**src/rtl/traffic_light_monitor_if.sv**
```systemverilog
// Signal bundle between the light controller and the traffic-light monitor.
// The controller side drives the code; the monitor side returns decodes and status.
interface traffic_light_monitor_if #(
    parameter int RND_W = 16
);
    logic [1:0]       light;
    logic             red_on;
    logic             yellow_on;
    logic             green_on;
    logic             err_seq;
    logic             err_time;
    logic             err_any;
    logic [RND_W-1:0] rounds;

    modport master (
        output light,
        input  red_on, yellow_on, green_on, err_seq, err_time, err_any, rounds
    );

    modport slave (
        input  light,
        output red_on, yellow_on, green_on, err_seq, err_time, err_any, rounds
    );
endinterface

```
**src/rtl/traffic_light_monitor.sv**
```systemverilog
// Receive-side checker for the 2-bit traffic-light code: registered lamp decode,
// legal-sequence and dwell-time verification, and completed-round counting.
module traffic_light_monitor #(
    parameter int RED_TICKS    = 50,
    parameter int YELLOW_TICKS = 10,
    parameter int GREEN_TICKS  = 30,
    parameter int CNT_W        = 8,
    parameter int RND_W        = 16
) (
    input  logic                   clk,
    input  logic                   rst,
    traffic_light_monitor_if.slave tl
);

    typedef enum logic [1:0] {
        OFF    = 2'd0,
        RED    = 2'd1,
        YELLOW = 2'd2,
        GREEN  = 2'd3
    } code_t;

    code_t            prev, prev_n, cur;
    logic [CNT_W-1:0] dwell, dwell_n;
    logic             over, over_n;
    logic             seq_n, time_n, any_n;
    logic [RND_W-1:0] rounds_q, rounds_n;
    logic             red_q, yellow_q, green_q, seq_q, time_q, any_q;

    function automatic logic [CNT_W-1:0] limit(input code_t c);
        case (c)
            RED:     limit = CNT_W'(RED_TICKS);
            YELLOW:  limit = CNT_W'(YELLOW_TICKS);
            GREEN:   limit = CNT_W'(GREEN_TICKS);
            default: limit = '0;
        endcase
    endfunction

    function automatic logic legal(input code_t p, input code_t n);
        case (p)
            OFF:     legal = (n == RED);
            RED:     legal = (n == YELLOW) || (n == OFF);
            YELLOW:  legal = (n == GREEN)  || (n == OFF);
            GREEN:   legal = (n == RED)    || (n == OFF);
            default: legal = 1'b0;
        endcase
    endfunction

    assign cur = code_t'(tl.light);

    always_comb begin
        prev_n   = prev;
        dwell_n  = dwell;
        over_n   = over;
        seq_n    = 1'b0;
        time_n   = 1'b0;
        rounds_n = rounds_q;
        if (cur == prev) begin
            dwell_n = (dwell == '1) ? dwell : dwell + 1'b1;
            // dwell+1 == limit+1 reduces to dwell == limit since limits stay below saturation
            if (prev != OFF && !over && dwell == limit(prev)) begin
                time_n = 1'b1;
                over_n = 1'b1;
            end
        end else begin
            prev_n  = cur;
            dwell_n = CNT_W'(1);
            over_n  = 1'b0;
            if (!legal(prev, cur)) begin
                seq_n = 1'b1;
            end else if (prev != OFF && cur != OFF) begin
                if (dwell != limit(prev) && !over)
                    time_n = 1'b1;
                if (prev == GREEN && cur == RED && !time_n)
                    rounds_n = rounds_q + 1'b1;
            end
        end
        any_n = any_q | seq_n | time_n;
    end

    always_ff @(posedge clk) begin
        if (!rst) begin
            prev     <= OFF;
            dwell    <= '0;
            over     <= 1'b0;
            rounds_q <= '0;
            red_q    <= 1'b0;
            yellow_q <= 1'b0;
            green_q  <= 1'b0;
            seq_q    <= 1'b0;
            time_q   <= 1'b0;
            any_q    <= 1'b0;
        end else begin
            prev     <= prev_n;
            dwell    <= dwell_n;
            over     <= over_n;
            rounds_q <= rounds_n;
            red_q    <= (cur == RED);
            yellow_q <= (cur == YELLOW);
            green_q  <= (cur == GREEN);
            seq_q    <= seq_n;
            time_q   <= time_n;
            any_q    <= any_n;
        end
    end

    assign tl.red_on    = red_q;
    assign tl.yellow_on = yellow_q;
    assign tl.green_on  = green_q;
    assign tl.err_seq   = seq_q;
    assign tl.err_time  = time_q;
    assign tl.err_any   = any_q;
    assign tl.rounds    = rounds_q;

endmodule

```
**src/flat_wrapper.sv**
```systemverilog
// flat-port wrapper written by rule: the top's interface ports become plain ports
module traffic_light_monitor_flat 
#(
    parameter int RED_TICKS    = 50,
    parameter int YELLOW_TICKS = 10,
    parameter int GREEN_TICKS  = 30,
    parameter int CNT_W        = 8,
    parameter int RND_W        = 16
)
  (clk, rst, tl_light, tl_red_on, tl_yellow_on, tl_green_on, tl_err_seq, tl_err_time, tl_err_any, tl_rounds);
  traffic_light_monitor_if #(.RND_W(RND_W)) tl_i ();
  input  logic clk;
  input  logic rst;
  input wire logic [$bits(tl_i.light)-1:0] tl_light;
  output wire logic [$bits(tl_i.red_on)-1:0] tl_red_on;
  output wire logic [$bits(tl_i.yellow_on)-1:0] tl_yellow_on;
  output wire logic [$bits(tl_i.green_on)-1:0] tl_green_on;
  output wire logic [$bits(tl_i.err_seq)-1:0] tl_err_seq;
  output wire logic [$bits(tl_i.err_time)-1:0] tl_err_time;
  output wire logic [$bits(tl_i.err_any)-1:0] tl_err_any;
  output wire logic [$bits(tl_i.rounds)-1:0] tl_rounds;
  assign tl_i.light = tl_light;
  assign tl_red_on = tl_i.red_on;
  assign tl_yellow_on = tl_i.yellow_on;
  assign tl_green_on = tl_i.green_on;
  assign tl_err_seq = tl_i.err_seq;
  assign tl_err_time = tl_i.err_time;
  assign tl_err_any = tl_i.err_any;
  assign tl_rounds = tl_i.rounds;
  traffic_light_monitor #(.RED_TICKS(RED_TICKS), .YELLOW_TICKS(YELLOW_TICKS), .GREEN_TICKS(GREEN_TICKS), .CNT_W(CNT_W), .RND_W(RND_W)) u_core (.clk(clk), .rst(rst), .tl(tl_i));
endmodule
```
**config.mk**
```make
export PLATFORM = asap7
export DESIGN_NAME = traffic_light_monitor_flat
export DESIGN_NICKNAME = d
export VERILOG_FILES = /design/src/rtl/traffic_light_monitor_if.sv /design/src/rtl/traffic_light_monitor.sv /design/src/flat_wrapper.sv
export SDC_FILE = /design/constraint.sdc
export NUM_CORES = 1
export LEC_CHECK = 0
export BUFFER_PORTS_ARGS = -buffer_cell BUFx2_ASAP7_75t_R
export CAP_MARGIN = 20
export CORE_UTILIZATION = 55
export CORNER = BC
export DETAILED_ROUTE_END_ITERATION = 10
export PLACE_DENSITY = 0.87
export SETUP_SLACK_MARGIN = 15.0
export SLEW_MARGIN = 40
export SYNTH_ARGS = -nofsm -noshare
export SYNTH_HDL_FRONTEND = slang
export SYNTH_SLANG_ARGS = --single-unit
```
**constraint.sdc**
```tcl
# times in ps, capacitances in fF
create_clock -name clk -period 495 [get_ports clk]
set_input_delay 123.75 -clock clk [delete_from_list [all_inputs] [get_ports clk]]
set_output_delay 123.75 -clock clk [all_outputs]
set_load 10 [all_outputs]
```
==> flow_metrics.py, run 1 <==
metrics = {
    "synthesis": {
        "syn_area_sq_um": 26.0,
        "ys_types": 32,
        "synth_cells": 204,
        "ys_seq_area_share_pct": 37.1,
        "avgSynthCellArea_sq_um": 0.127,
        "synth-seq-cells": 33,
        "synth_nets": 208,
        "ys_async_sr_fraction_pct": 0,
        "synth_flop_cell": "DFFHQNx1",
        "yosys_warnings": 1,
    },
    "route": {
        "vias": 1708,
        "ant_nets": 0,
        "drt_wl_total_um": 383,
        "drtPass1Iterations": 2,
        "drc_errors": 0,
        "routed_via_density": 6.14,
        "drt-wirelength-per-cell_um": 1.38,
        "drtIter0Drc": 11,
    },
    "critical_path": {
        "critPathArrivalTime_ps": 133,
        "critPathMaxStageDelay_ps": 49,
        "end_kind": "primary output",
        "cp-start-kind": "flop",
        "worstPathRequired_ps": 371,
        "cp_max_fo": 5,
        "slowest_stage": "DFFHQNx1",
        "cp_cell_sequence": "INVx1 -> BUFx2",
        "worstSetupPathType": "flop to primary output",
    },
    "timing": {
        "tightest_slew_ps": 87.2,
        "maxSlewHeadroom_pct": 72.7,
        "fin_crit_ps": 257,
        "rsz0062_at_grt": "false",
        "period_share_pct": 51.9,
        "slew_violations": 0,
        "setup_tns_ps": 0,
        "fin_skew_ps": 2.71,
        "max_freq_mhz": 3890,
        "setup_violations": 0,
        "hold_violations": 0,
    },
    "power_and_ir_drop": {
        "irDropWorstVdd_mv": 1.23,
        "power.leakage_nw": 18.2,
        "power_density_nw_per_um2": 6190,
    },
    "clocking": {
        "cts_setup_buffers": 0,
        "cts_made_buffers": 5,
        "cts_resized": 0,
        "root_buffer": "BUFx2",
        "cts_sinks": 33,
        "clk_latency_ps": 37,
        "cts_hold_buf": 0,
        "h-tree-depth": 2,
        "tritoncts": "built",
        "path_clk_slew_ps": 21,
        "cts.path.max_buffers": 2,
    },
    "finish": {
        "design_area_sq_um": 29.0,
        "mostFrequentLayoutCells": "INVx1, DFFHQNx1, BUFx2",
        "antenna_cells": 0,
        "drive_gt1_share_pct": 37.3,
        "final_common_cell": "INVx1",
        "final_cell_count_no_fill": 278,
        "fin_nets": 232,
        "area_growth_pct": 11.6,
    },
    "global_routing": {
        "grt_pass1_vias": 1564,
        "grt_max_degree": 23,
        "grt_first_pass_wirelength_um": 648,
        "grt_use_total_pct": 6.32,
        "overflow": 0,
    },
    "place": {
        "dpl_cell_area_sq_um": 28.4,
        "placed_cells": 271,
        "port_buffers": 25,
        "gp_congestion": 0.503,
        "hpwl_um": 299,
    },
    "floorplanning": {
        "start_util_pct": 56.5,
        "die_h_um": 8.87,
        "ios": 26,
        "dieArea_sq_um": 78.7,
        "die-width_um": 8.87,
        "fp-row-count": 25,
        "coreArea_sq_um": 45.9,
    },
    "job": {
        "drv_cap": 0,
    },
    "outcome": {
        "status": "completed",
    },
    "min_path": {
        "hold_path.class": "flop to flop",
    },
}
[power by group]
group	internal [mW]	total [mW]	switching, mW
sequential	0.102	0.104	0.00220
clock	0.0210	0.0530	0.0319
combinational	0.00953	0.0223	0.0127
[worst max-delay path, delay by kind of cell (launching register included)]
family	cells	cell delay (ps)
buffers and inverters	2	46
flip-flops	1	49
[cell families (layout without fill, tap and decap cells)]
logic type | Yosys count | in the layout | synth area share, %
AOI/OAI and AO/OA | 36 | 36 | 16.0
DFF | 33 | 33 | 37.1
buffers and inverters | 45 | 69 | 9.44
and+or+nand+nor | 75 | 75 | 28.0
xor gates and xnor gates | 15 | 15 | 9.49
[area by class of cell]
cell class	instances	area, sq um
Fill cell	248	17.0
Multi-Input combinational cell	126	13.9
Sequential cell	33	9.62
Timing Repair Buffer	25	1.82
Inverter	37	1.62
Tap cell	50	1.46
Clock buffer	7	0.554
[metrics by stage]
step           hold WS [ps]  utilization [%]  power [mW]  setup WS (ps)
3_5_place_dp           44.7             61.8       0.130            213
6_report               44.9             63.0       0.179            238
4_1_cts                45.0             63.0       0.180            237
2_1_floorplan          42.6                -       0.128            224
3_3_place_gp           44.4             61.8       0.130            216
5_1_grt                46.8             63.0       0.184            231
[worst paths after layout]
path | start | end | slack [ps] | cells after the start
max | u_core.tl.rounds[9]$_SDFFE_PN0P_ | tl_rounds[9] | 238 | 2
min | u_core.dwell[7]$_SDFFE_PN0N_ | u_core.dwell[7]$_SDFFE_PN0N_ | 45 | 1
max reg2reg | u_core.prev[1]$_SDFFE_PN0N_ | u_core.tl.rounds[13]$_SDFFE_PN0P_ | 244 | 6
min reg2reg | u_core.dwell[7]$_SDFFE_PN0N_ | u_core.dwell[7]$_SDFFE_PN0N_ | 45 | 1
[cell usage after synthesis (4+ instances only)]
library cell | number | area share, %
DFFHQNx1 | 33 | 37
OR4x1 | 7 | 2.8
OR3x1 | 11 | 3.7
NOR2x1 | 7 | 2.4
AND2x2 | 19 | 6.4
INVx1 | 37 | 6.2
OA211x2 | 7 | 3.1
OAI21x1 | 8 | 3.6
AND3x1 | 12 | 4.0
AO21x1 | 7 | 2.4
XNOR2x2 | 8 | 4.9
OA21x2 | 6 | 2.4
XNOR2x1 | 4 | 2.7
[metal layers]
metal | wire length [um] | global-route usage [%] | up-vias
M5 | 8 | 1.72 | 0
M3 | 194 | 13.1 | 70
M7 | 0 | 0 | -
M6 | 0 | 0 | 0
M4 | 36 | 2.85 | 17
M1 | - | - | 718
M2 | 143 | 13.0 | 903
[sequential cells by signal, summed over array words and instances (netlist names)]
signal               cells
u_core.dwell             8
u_core.over              1
u_core.prev              2
u_core.tl.err_any        1
u_core.tl.err_seq        1
u_core.tl.err_time       1
u_core.tl.green_on       1
u_core.tl.red_on         1
u_core.tl.rounds        16
u_core.tl.yellow_on      1
Note: power is estimated with default switching activity, not from simulation.
==> run 2: changes to the inputs <==
--- a/config.mk
+++ b/config.mk
@@ -7,10 +7,10 @@
 export LEC_CHECK = 0
 export BUFFER_PORTS_ARGS = -buffer_cell BUFx2_ASAP7_75t_R
 export CAP_MARGIN = 20
-export CORE_UTILIZATION = 55
+export CORE_UTILIZATION = 52
 export CORNER = BC
 export DETAILED_ROUTE_END_ITERATION = 10
-export PLACE_DENSITY = 0.87
+export PLACE_DENSITY = 0.86
 export SETUP_SLACK_MARGIN = 15.0
 export SLEW_MARGIN = 40
 export SYNTH_ARGS = -nofsm -noshare
==> constraint.sdc (replaced) <==
# times in ps, capacitances in fF
create_clock -name clk -period 218 [get_ports clk]
set_input_delay 54.5 -clock clk [delete_from_list [all_inputs] [get_ports clk]]
set_output_delay 54.5 -clock clk [all_outputs]
set_load 10 [all_outputs]
==> run 2 against run 1 <==
Compared with the run above: critical path depth rose by 5; clock-buffer cell count did not move; sequential power rose by 130%; final cell count rose by 8.6%; sequential share of layout area fell by 2.2 points; clock power rose by 130%; flip-flop and latch count did not move; global-route usage rose by 0.97 points; clock skew rose by 0.39 ps; wire length rose by 17%; critical endpoint is now u_core.tl.rounds[10]$_SDFFE_PN0P_; largest power group unchanged; highest routed layer unchanged.
==> flow_metrics.py, run 2 (same netlist as run 1, synthesis figures left out) <==
metrics = {
    "global_routing": {
        "grt_first_pass_wirelength_um": 760,
        "grt_use_total_pct": 7.29,
        "overflow": 0,
        "grt_max_degree": 18,
        "grt_pass1_vias": 1832,
    },
    "place": {
        "port_buffers": 25,
        "placed_cells": 290,
        "dpl_cell_area_sq_um": 30.1,
        "hpwl_um": 330,
        "gp_congestion": 0.531,
        "pre_cts_ws_ps": 2.77,
    },
    "finish": {
        "fin_nets": 256,
        "antenna_cells": 0,
        "multiInputGateArea_sq_um": 13.9,
        "design_area_sq_um": 31.2,
        "final_cell_count_no_fill": 302,
        "drive_gt1_share_pct": 44.8,
        "mostFrequentLayoutCells": "INVx1, BUFx2, DFFHQNx1",
        "n_fill_cell": 228,
        "largest_reg_flops": 16,
        "area_growth_pct": 20.3,
        "seq_area_sq_um": 9.68,
        "final_common_cell": "INVx1",
    },
    "route": {
        "vias": 1869,
        "drt_wl_total_um": 450,
        "drt-wirelength-per-cell_um": 1.49,
        "ant_nets": 0,
        "drtPass1Iterations": 2,
        "drtIter0Drc": 16,
        "routed_via_density": 6.19,
        "drc_errors": 0,
    },
    "timing": {
        "fin_crit_ps": 208,
        "fin_skew_ps": 3.10,
        "period_share_pct": 95.5,
        "setup_ws_ps": 9.87,
        "setup_violations": 0,
        "tightest_slew_ps": 47.4,
        "slew_violations": 0,
        "rsz0062_at_grt": "true",
        "hold_violations": 0,
        "max_freq_mhz": 4800,
        "setup_tns_ps": 0,
        "maxSlewHeadroom_pct": 85.2,
    },
    "min_path": {
        "hold_path.class": "primary input to flop",
        "holdCritStartpoint": "tl_light[0]",
        "worstHoldEndpoint": "u_core.tl.green_on$_SDFF_PN0_",
        "hold_path_depth": 2,
    },
    "job": {
        "drv_cap": 0,
    },
    "floorplanning": {
        "coreArea_sq_um": 47.4,
        "die-width_um": 9.06,
        "start_util_pct": 54.8,
        "die_h_um": 9.06,
        "fp-row-count": 25,
        "ios": 26,
        "dieArea_sq_um": 82.2,
    },
    "clocking": {
        "cts_sinks": 33,
        "clk_latency_ps": 38,
        "h-tree-depth": 2,
        "path_clk_slew_ps": 23,
        "cts.path.max_buffers": 2,
        "tritoncts": "built",
        "cts_made_buffers": 5,
        "root_buffer": "BUFx2",
    },
    "critical_path": {
        "cpMostUsedCell": "AND2x2",
        "cp_top_family": "simple AND/OR/NAND/NOR gates",
        "critPathArrivalTime_ps": 238,
        "r2r_slack_ps": 10,
        "cp-start-kind": "flop",
        "slowest_stage": "DFFHQNx2",
        "worstSetupPathType": "flop to flop",
        "cp_max_fo": 6,
        "path_buf_inv": 1,
        "reg2reg_depth": 7,
        "worstPathRequired_ps": 248,
        "end_kind": "flop",
        "r2r-end": "u_core.tl.rounds[10]$_SDFFE_PN0P_",
        "cp_cell_sequence": "AND2x2 -> AO21x1 -> AND5x2 -> BUFx6f -> OA211x2 -> XNOR2x2 -> AND2x2",
        "critPathMaxStageDelay_ps": 55,
        "rr_startpoint": "u_core.prev[1]$_SDFFE_PN0N_",
    },
    "power_and_ir_drop": {
        "power_density_nw_per_um2": 13400,
        "irDropWorstVdd_mv": 3.10,
        "power.leakage_nw": 21.6,
    },
    "outcome": {
        "status": "completed",
    },
}
## run 2: cell count changes in the layout (fill, tap and decap cells not counted), sizes merged
cell  change
BUF      +24
## run 2: repair_timing
action | CTS | global route
setup buffers | 3 | 2
pin swaps | 8 | 2
endpoints found under the setup margin | 16 | 16
gates resized for setup | 4 | 1
hold buffers | 0 | 0
## run 2: how the worst max path moves through the flow
stage	start	endpoint	slack, ps	depth (start not counted)
CTS	u_core.prev[0]$_SDFFE_PN0N_	u_core.tl.rounds[10]$_SDFFE_PN0P_	13	7
global placement	u_core.prev[1]$_SDFFE_PN0N_	u_core.tl.rounds[10]$_SDFFE_PN0P_	5	7
floorplan	u_core.prev[1]$_SDFFE_PN0N_	u_core.tl.rounds[11]$_SDFFE_PN0P_	7	8
global route	u_core.prev[1]$_SDFFE_PN0N_	u_core.tl.rounds[1]$_SDFFE_PN0P_	6	7
finish	u_core.prev[1]$_SDFFE_PN0N_	u_core.tl.rounds[10]$_SDFFE_PN0P_	10	7
detailed placement	u_core.prev[1]$_SDFFE_PN0N_	u_core.tl.rounds[10]$_SDFFE_PN0P_	3	7
## run 2: cell type report
type / instances / share of cell area (%)
multi-input combinational: 126 / 44.4
sequential: 33 / 31.0
timing repair buffer: 49 / 12.9
inverter: 37 / 5.18
tap: 50 / 4.67
clock buffer: 7 / 1.77
## run 2: routing by layer
metal / track usage (%) / up-vias / routed length [um]
M7: 0 / - / 0
M6: 0 / 0 / 0
M5: 1.62 / 0 / 7
M4: 3.31 / 14 / 48
M3: 15.8 / 99 / 229
M2: 14.4 / 989 / 165
M1: - / 767 / -
## run 2: worst reg2reg max path, stage by stage, from the launching register on
cell      delay, ps
DFFHQNx2         55
AND2x2           22
AO21x1           17
AND5x2           34
BUFx6f           16
OA211x2          21
XNOR2x2          21
AND2x2           14
## run 2: per-stage QoR
| stage | power (mW) | util, % | hold WS (ps) |
|---|---|---|---|
| 3_3_place_gp | 0.300 | 63.6 | 46.4 |
| 6_report | 0.418 | 65.9 | 36.2 |
| 3_5_place_dp | 0.300 | 63.6 | 45.0 |
| 5_1_grt | 0.427 | 65.9 | 35.7 |
| 2_1_floorplan | 0.291 | - | 42.6 |
| 4_1_cts | 0.417 | 65.5 | 35.9 |
## run 2: where the power goes
| part | internal (mW) | leakage [nW] | switching [mW] |
|---|---|---|---|
| registers | 0.231 | 5.57 | 0.00373 |
| clock network | 0.0478 | 0.348 | 0.0750 |
| logic | 0.0276 | 15.7 | 0.0325 |
==> run 3: changes to the inputs <==
--- a/config.mk
+++ b/config.mk
@@ -7,6 +7,7 @@
 export LEC_CHECK = 0
 export BUFFER_PORTS_ARGS = -buffer_cell BUFx2_ASAP7_75t_R
 export CAP_MARGIN = 20
+export CORE_ASPECT_RATIO = 0.75
 export CORE_UTILIZATION = 52
 export CORNER = BC
 export DETAILED_ROUTE_END_ITERATION = 10
==> run 3 against run 2 <==
Compared with the run above: via count down 0.64%; clock-buffer cell count grew 1; total power up 9.8%; cell area increased by 0.47%; critical path depth unchanged; core utilization decreased by 0.70 points; sequential power about the same; first-iteration DRC count grew to 3.3 times the previous value; flip-flop and latch count unchanged; clock skew is 0.18 ps lower.
==> flow_metrics.py, run 3 (same netlist as run 1, synthesis figures left out) <==
metrics = {
    "floorplanning": {
        "dieArea_sq_um": 82.5,
        "coreArea_sq_um": 48.1,
        "ios": 26,
        "fp-row-count": 22,
        "start_util_pct": 53.9,
        "die-width_um": 10.2,
        "die_h_um": 8.12,
    },
    "finish": {
        "largest_reg_flops": 16,
        "n_fill_cell": 242,
        "antenna_cells": 0,
        "fin_nets": 257,
        "design_area_sq_um": 31.4,
        "final_cell_count_no_fill": 298,
        "area_growth_pct": 20.9,
        "mostFrequentLayoutCells": "INVx1, BUFx2, DFFHQNx1",
        "drive_gt1_share_pct": 44.5,
        "final_common_cell": "INVx1",
    },
    "critical_path": {
        "critPathMaxStageDelay_ps": 56,
        "worstSetupPathType": "flop to flop",
        "worstPathRequired_ps": 249,
        "cp_cell_sequence": "BUFx3 -> INVx1 -> AND3x2 -> AND3x1 -> OA211x2 -> XNOR2x2 -> AND2x2",
        "r2r-end": "u_core.tl.rounds[15]$_SDFFE_PN0P_",
        "rr_startpoint": "u_core.prev[0]$_SDFFE_PN0N_",
        "cp-start-kind": "flop",
        "reg2reg_depth": 7,
        "cp_max_fo": 7,
        "end_kind": "flop",
        "r2r_slack_ps": 14,
        "critPathArrivalTime_ps": 235,
        "slowest_stage": "DFFHQNx2",
    },
    "clocking": {
        "clk_latency_ps": 38,
        "tritoncts": "built",
        "path_clk_slew_ps": 24,
        "h-tree-depth": 2,
        "cts_sinks": 33,
        "cts_made_buffers": 5,
        "cts_hold_buf": 0,
        "cts.path.max_buffers": 2,
        "root_buffer": "BUFx2",
    },
    "timing": {
        "tightest_slew_ps": 40.5,
        "setup_tns_ps": 0,
        "rsz0062_at_grt": "true",
        "max_freq_mhz": 4900,
        "hold_slack_ps": 35.8,
        "fin_skew_ps": 2.93,
        "fin_crit_ps": 204,
        "slew_violations": 0,
        "setup_violations": 0,
        "maxSlewHeadroom_pct": 87.3,
        "hold_violations": 0,
        "period_share_pct": 93.6,
    },
    "job": {
        "drv_cap": 0,
    },
    "global_routing": {
        "grt_first_pass_wirelength_um": 747,
        "grt_use_total_pct": 6.92,
        "grt_pass1_vias": 1671,
        "overflow": 0,
        "grt_max_degree": 14,
    },
    "place": {
        "placed_cells": 283,
        "hpwl_um": 328,
        "gp_congestion": 0.504,
        "port_buffers": 25,
        "dpl_cell_area_sq_um": 29.8,
    },
    "power_and_ir_drop": {
        "power.leakage_nw": 21.6,
        "finalPower_mw": 0.459,
        "power_density_nw_per_um2": 14600,
        "irDropWorstVdd_mv": 3.91,
    },
    "min_path": {
        "holdCritStartpoint": "tl_light[0]",
        "worstHoldEndpoint": "u_core.tl.green_on$_SDFF_PN0_",
        "hold_path.class": "primary input to flop",
        "hold_path_depth": 2,
    },
    "route": {
        "drt_wl_total_um": 433,
        "routed_via_density": 6.23,
        "drc_errors": 0,
        "ant_nets": 0,
        "drt-wirelength-per-cell_um": 1.45,
        "drtPass1Iterations": 4,
        "drtIter0Drc": 52,
        "vias": 1857,
    },
    "outcome": {
        "status": "completed",
    },
}
[run 3: worst max path at each step]
| stage | start | end | cells past startpoint |
|---|---|---|---|
| 6_report | u_core.prev[0]$_SDFFE_PN0N_ | u_core.tl.rounds[15]$_SDFFE_PN0P_ | 7 |
| 5_1_grt | u_core.prev[1]$_SDFFE_PN0N_ | u_core.tl.rounds[13]$_SDFFE_PN0P_ | 7 |
| 4_1_cts | u_core.prev[0]$_SDFFE_PN0N_ | u_core.tl.rounds[15]$_SDFFE_PN0P_ | 7 |
| 3_5_place_dp | u_core.prev[1]$_SDFFE_PN0N_ | u_core.tl.err_time$_SDFF_PN0_ | 6 |
| 3_3_place_gp | u_core.prev[1]$_SDFFE_PN0N_ | u_core.tl.err_time$_SDFF_PN0_ | 6 |
| 2_1_floorplan | u_core.prev[1]$_SDFFE_PN0N_ | u_core.tl.rounds[11]$_SDFFE_PN0P_ | 8 |
[run 3: critical path: cells and delay by family (launching register included)]
kind | cells | cell delay (ps)
buffers and inverters | 2 | 34
XOR/XNOR | 1 | 20
flip-flops | 1 | 56
AND/OR/NAND/NOR | 3 | 66
AO/OA/AOI/OAI | 1 | 21
[run 3: final cells by class]
type / count / area [sq um] / share of cell area, %
clock buffer: 8 / 0.831 / 2.65
inverter: 37 / 1.62 / 5.16
multi-input combinational: 127 / 14.1 / 44.8
sequential: 33 / 9.67 / 30.8
tap: 44 / 1.28 / 4.09
timing repair buffer: 49 / 3.92 / 12.5
[run 3: report_power, final]
part / internal [mW] / switching (mW)
clock network: 0.0836 / 0.0785
logic: 0.0287 / 0.0329
registers: 0.231 / 0.00377
total: 0.343 / 0.115
[run 3: repair_timing]
| item | in CTS | in global routing |
|---|---|---|
| pin swaps | 9 | 2 |
| gates cloned | 1 | 0 |
| hold endpoints to repair | 0 | 0 |
| endpoints found under the setup margin | 16 | 14 |
| gates resized for setup | 4 | 0 |
| setup buffers | 2 | 4 |
[run 3: routing by layer]
layer | up-vias | GRT usage [%] | wire length (um)
M7 | - | 0 | 0
M6 | 0 | 0 | 0
M5 | 0 | 1.29 | 8
M4 | 17 | 2.68 | 44
M3 | 120 | 12.1 | 193
M2 | 945 | 18.0 | 187
M1 | 775 | - | -
[run 3: metrics by stage]
| step | setup slack, ps | utilization [%] |
|---|---|---|
| 2_1_floorplan | 6.56 | - |
| 4_1_cts | 14.7 | 64.5 |
| 5_1_grt | 7.85 | 65.2 |
| 3_3_place_gp | 5.19 | 61.9 |
| 3_5_place_dp | 2.05 | 61.9 |
| 6_report | 13.9 | 65.2 |
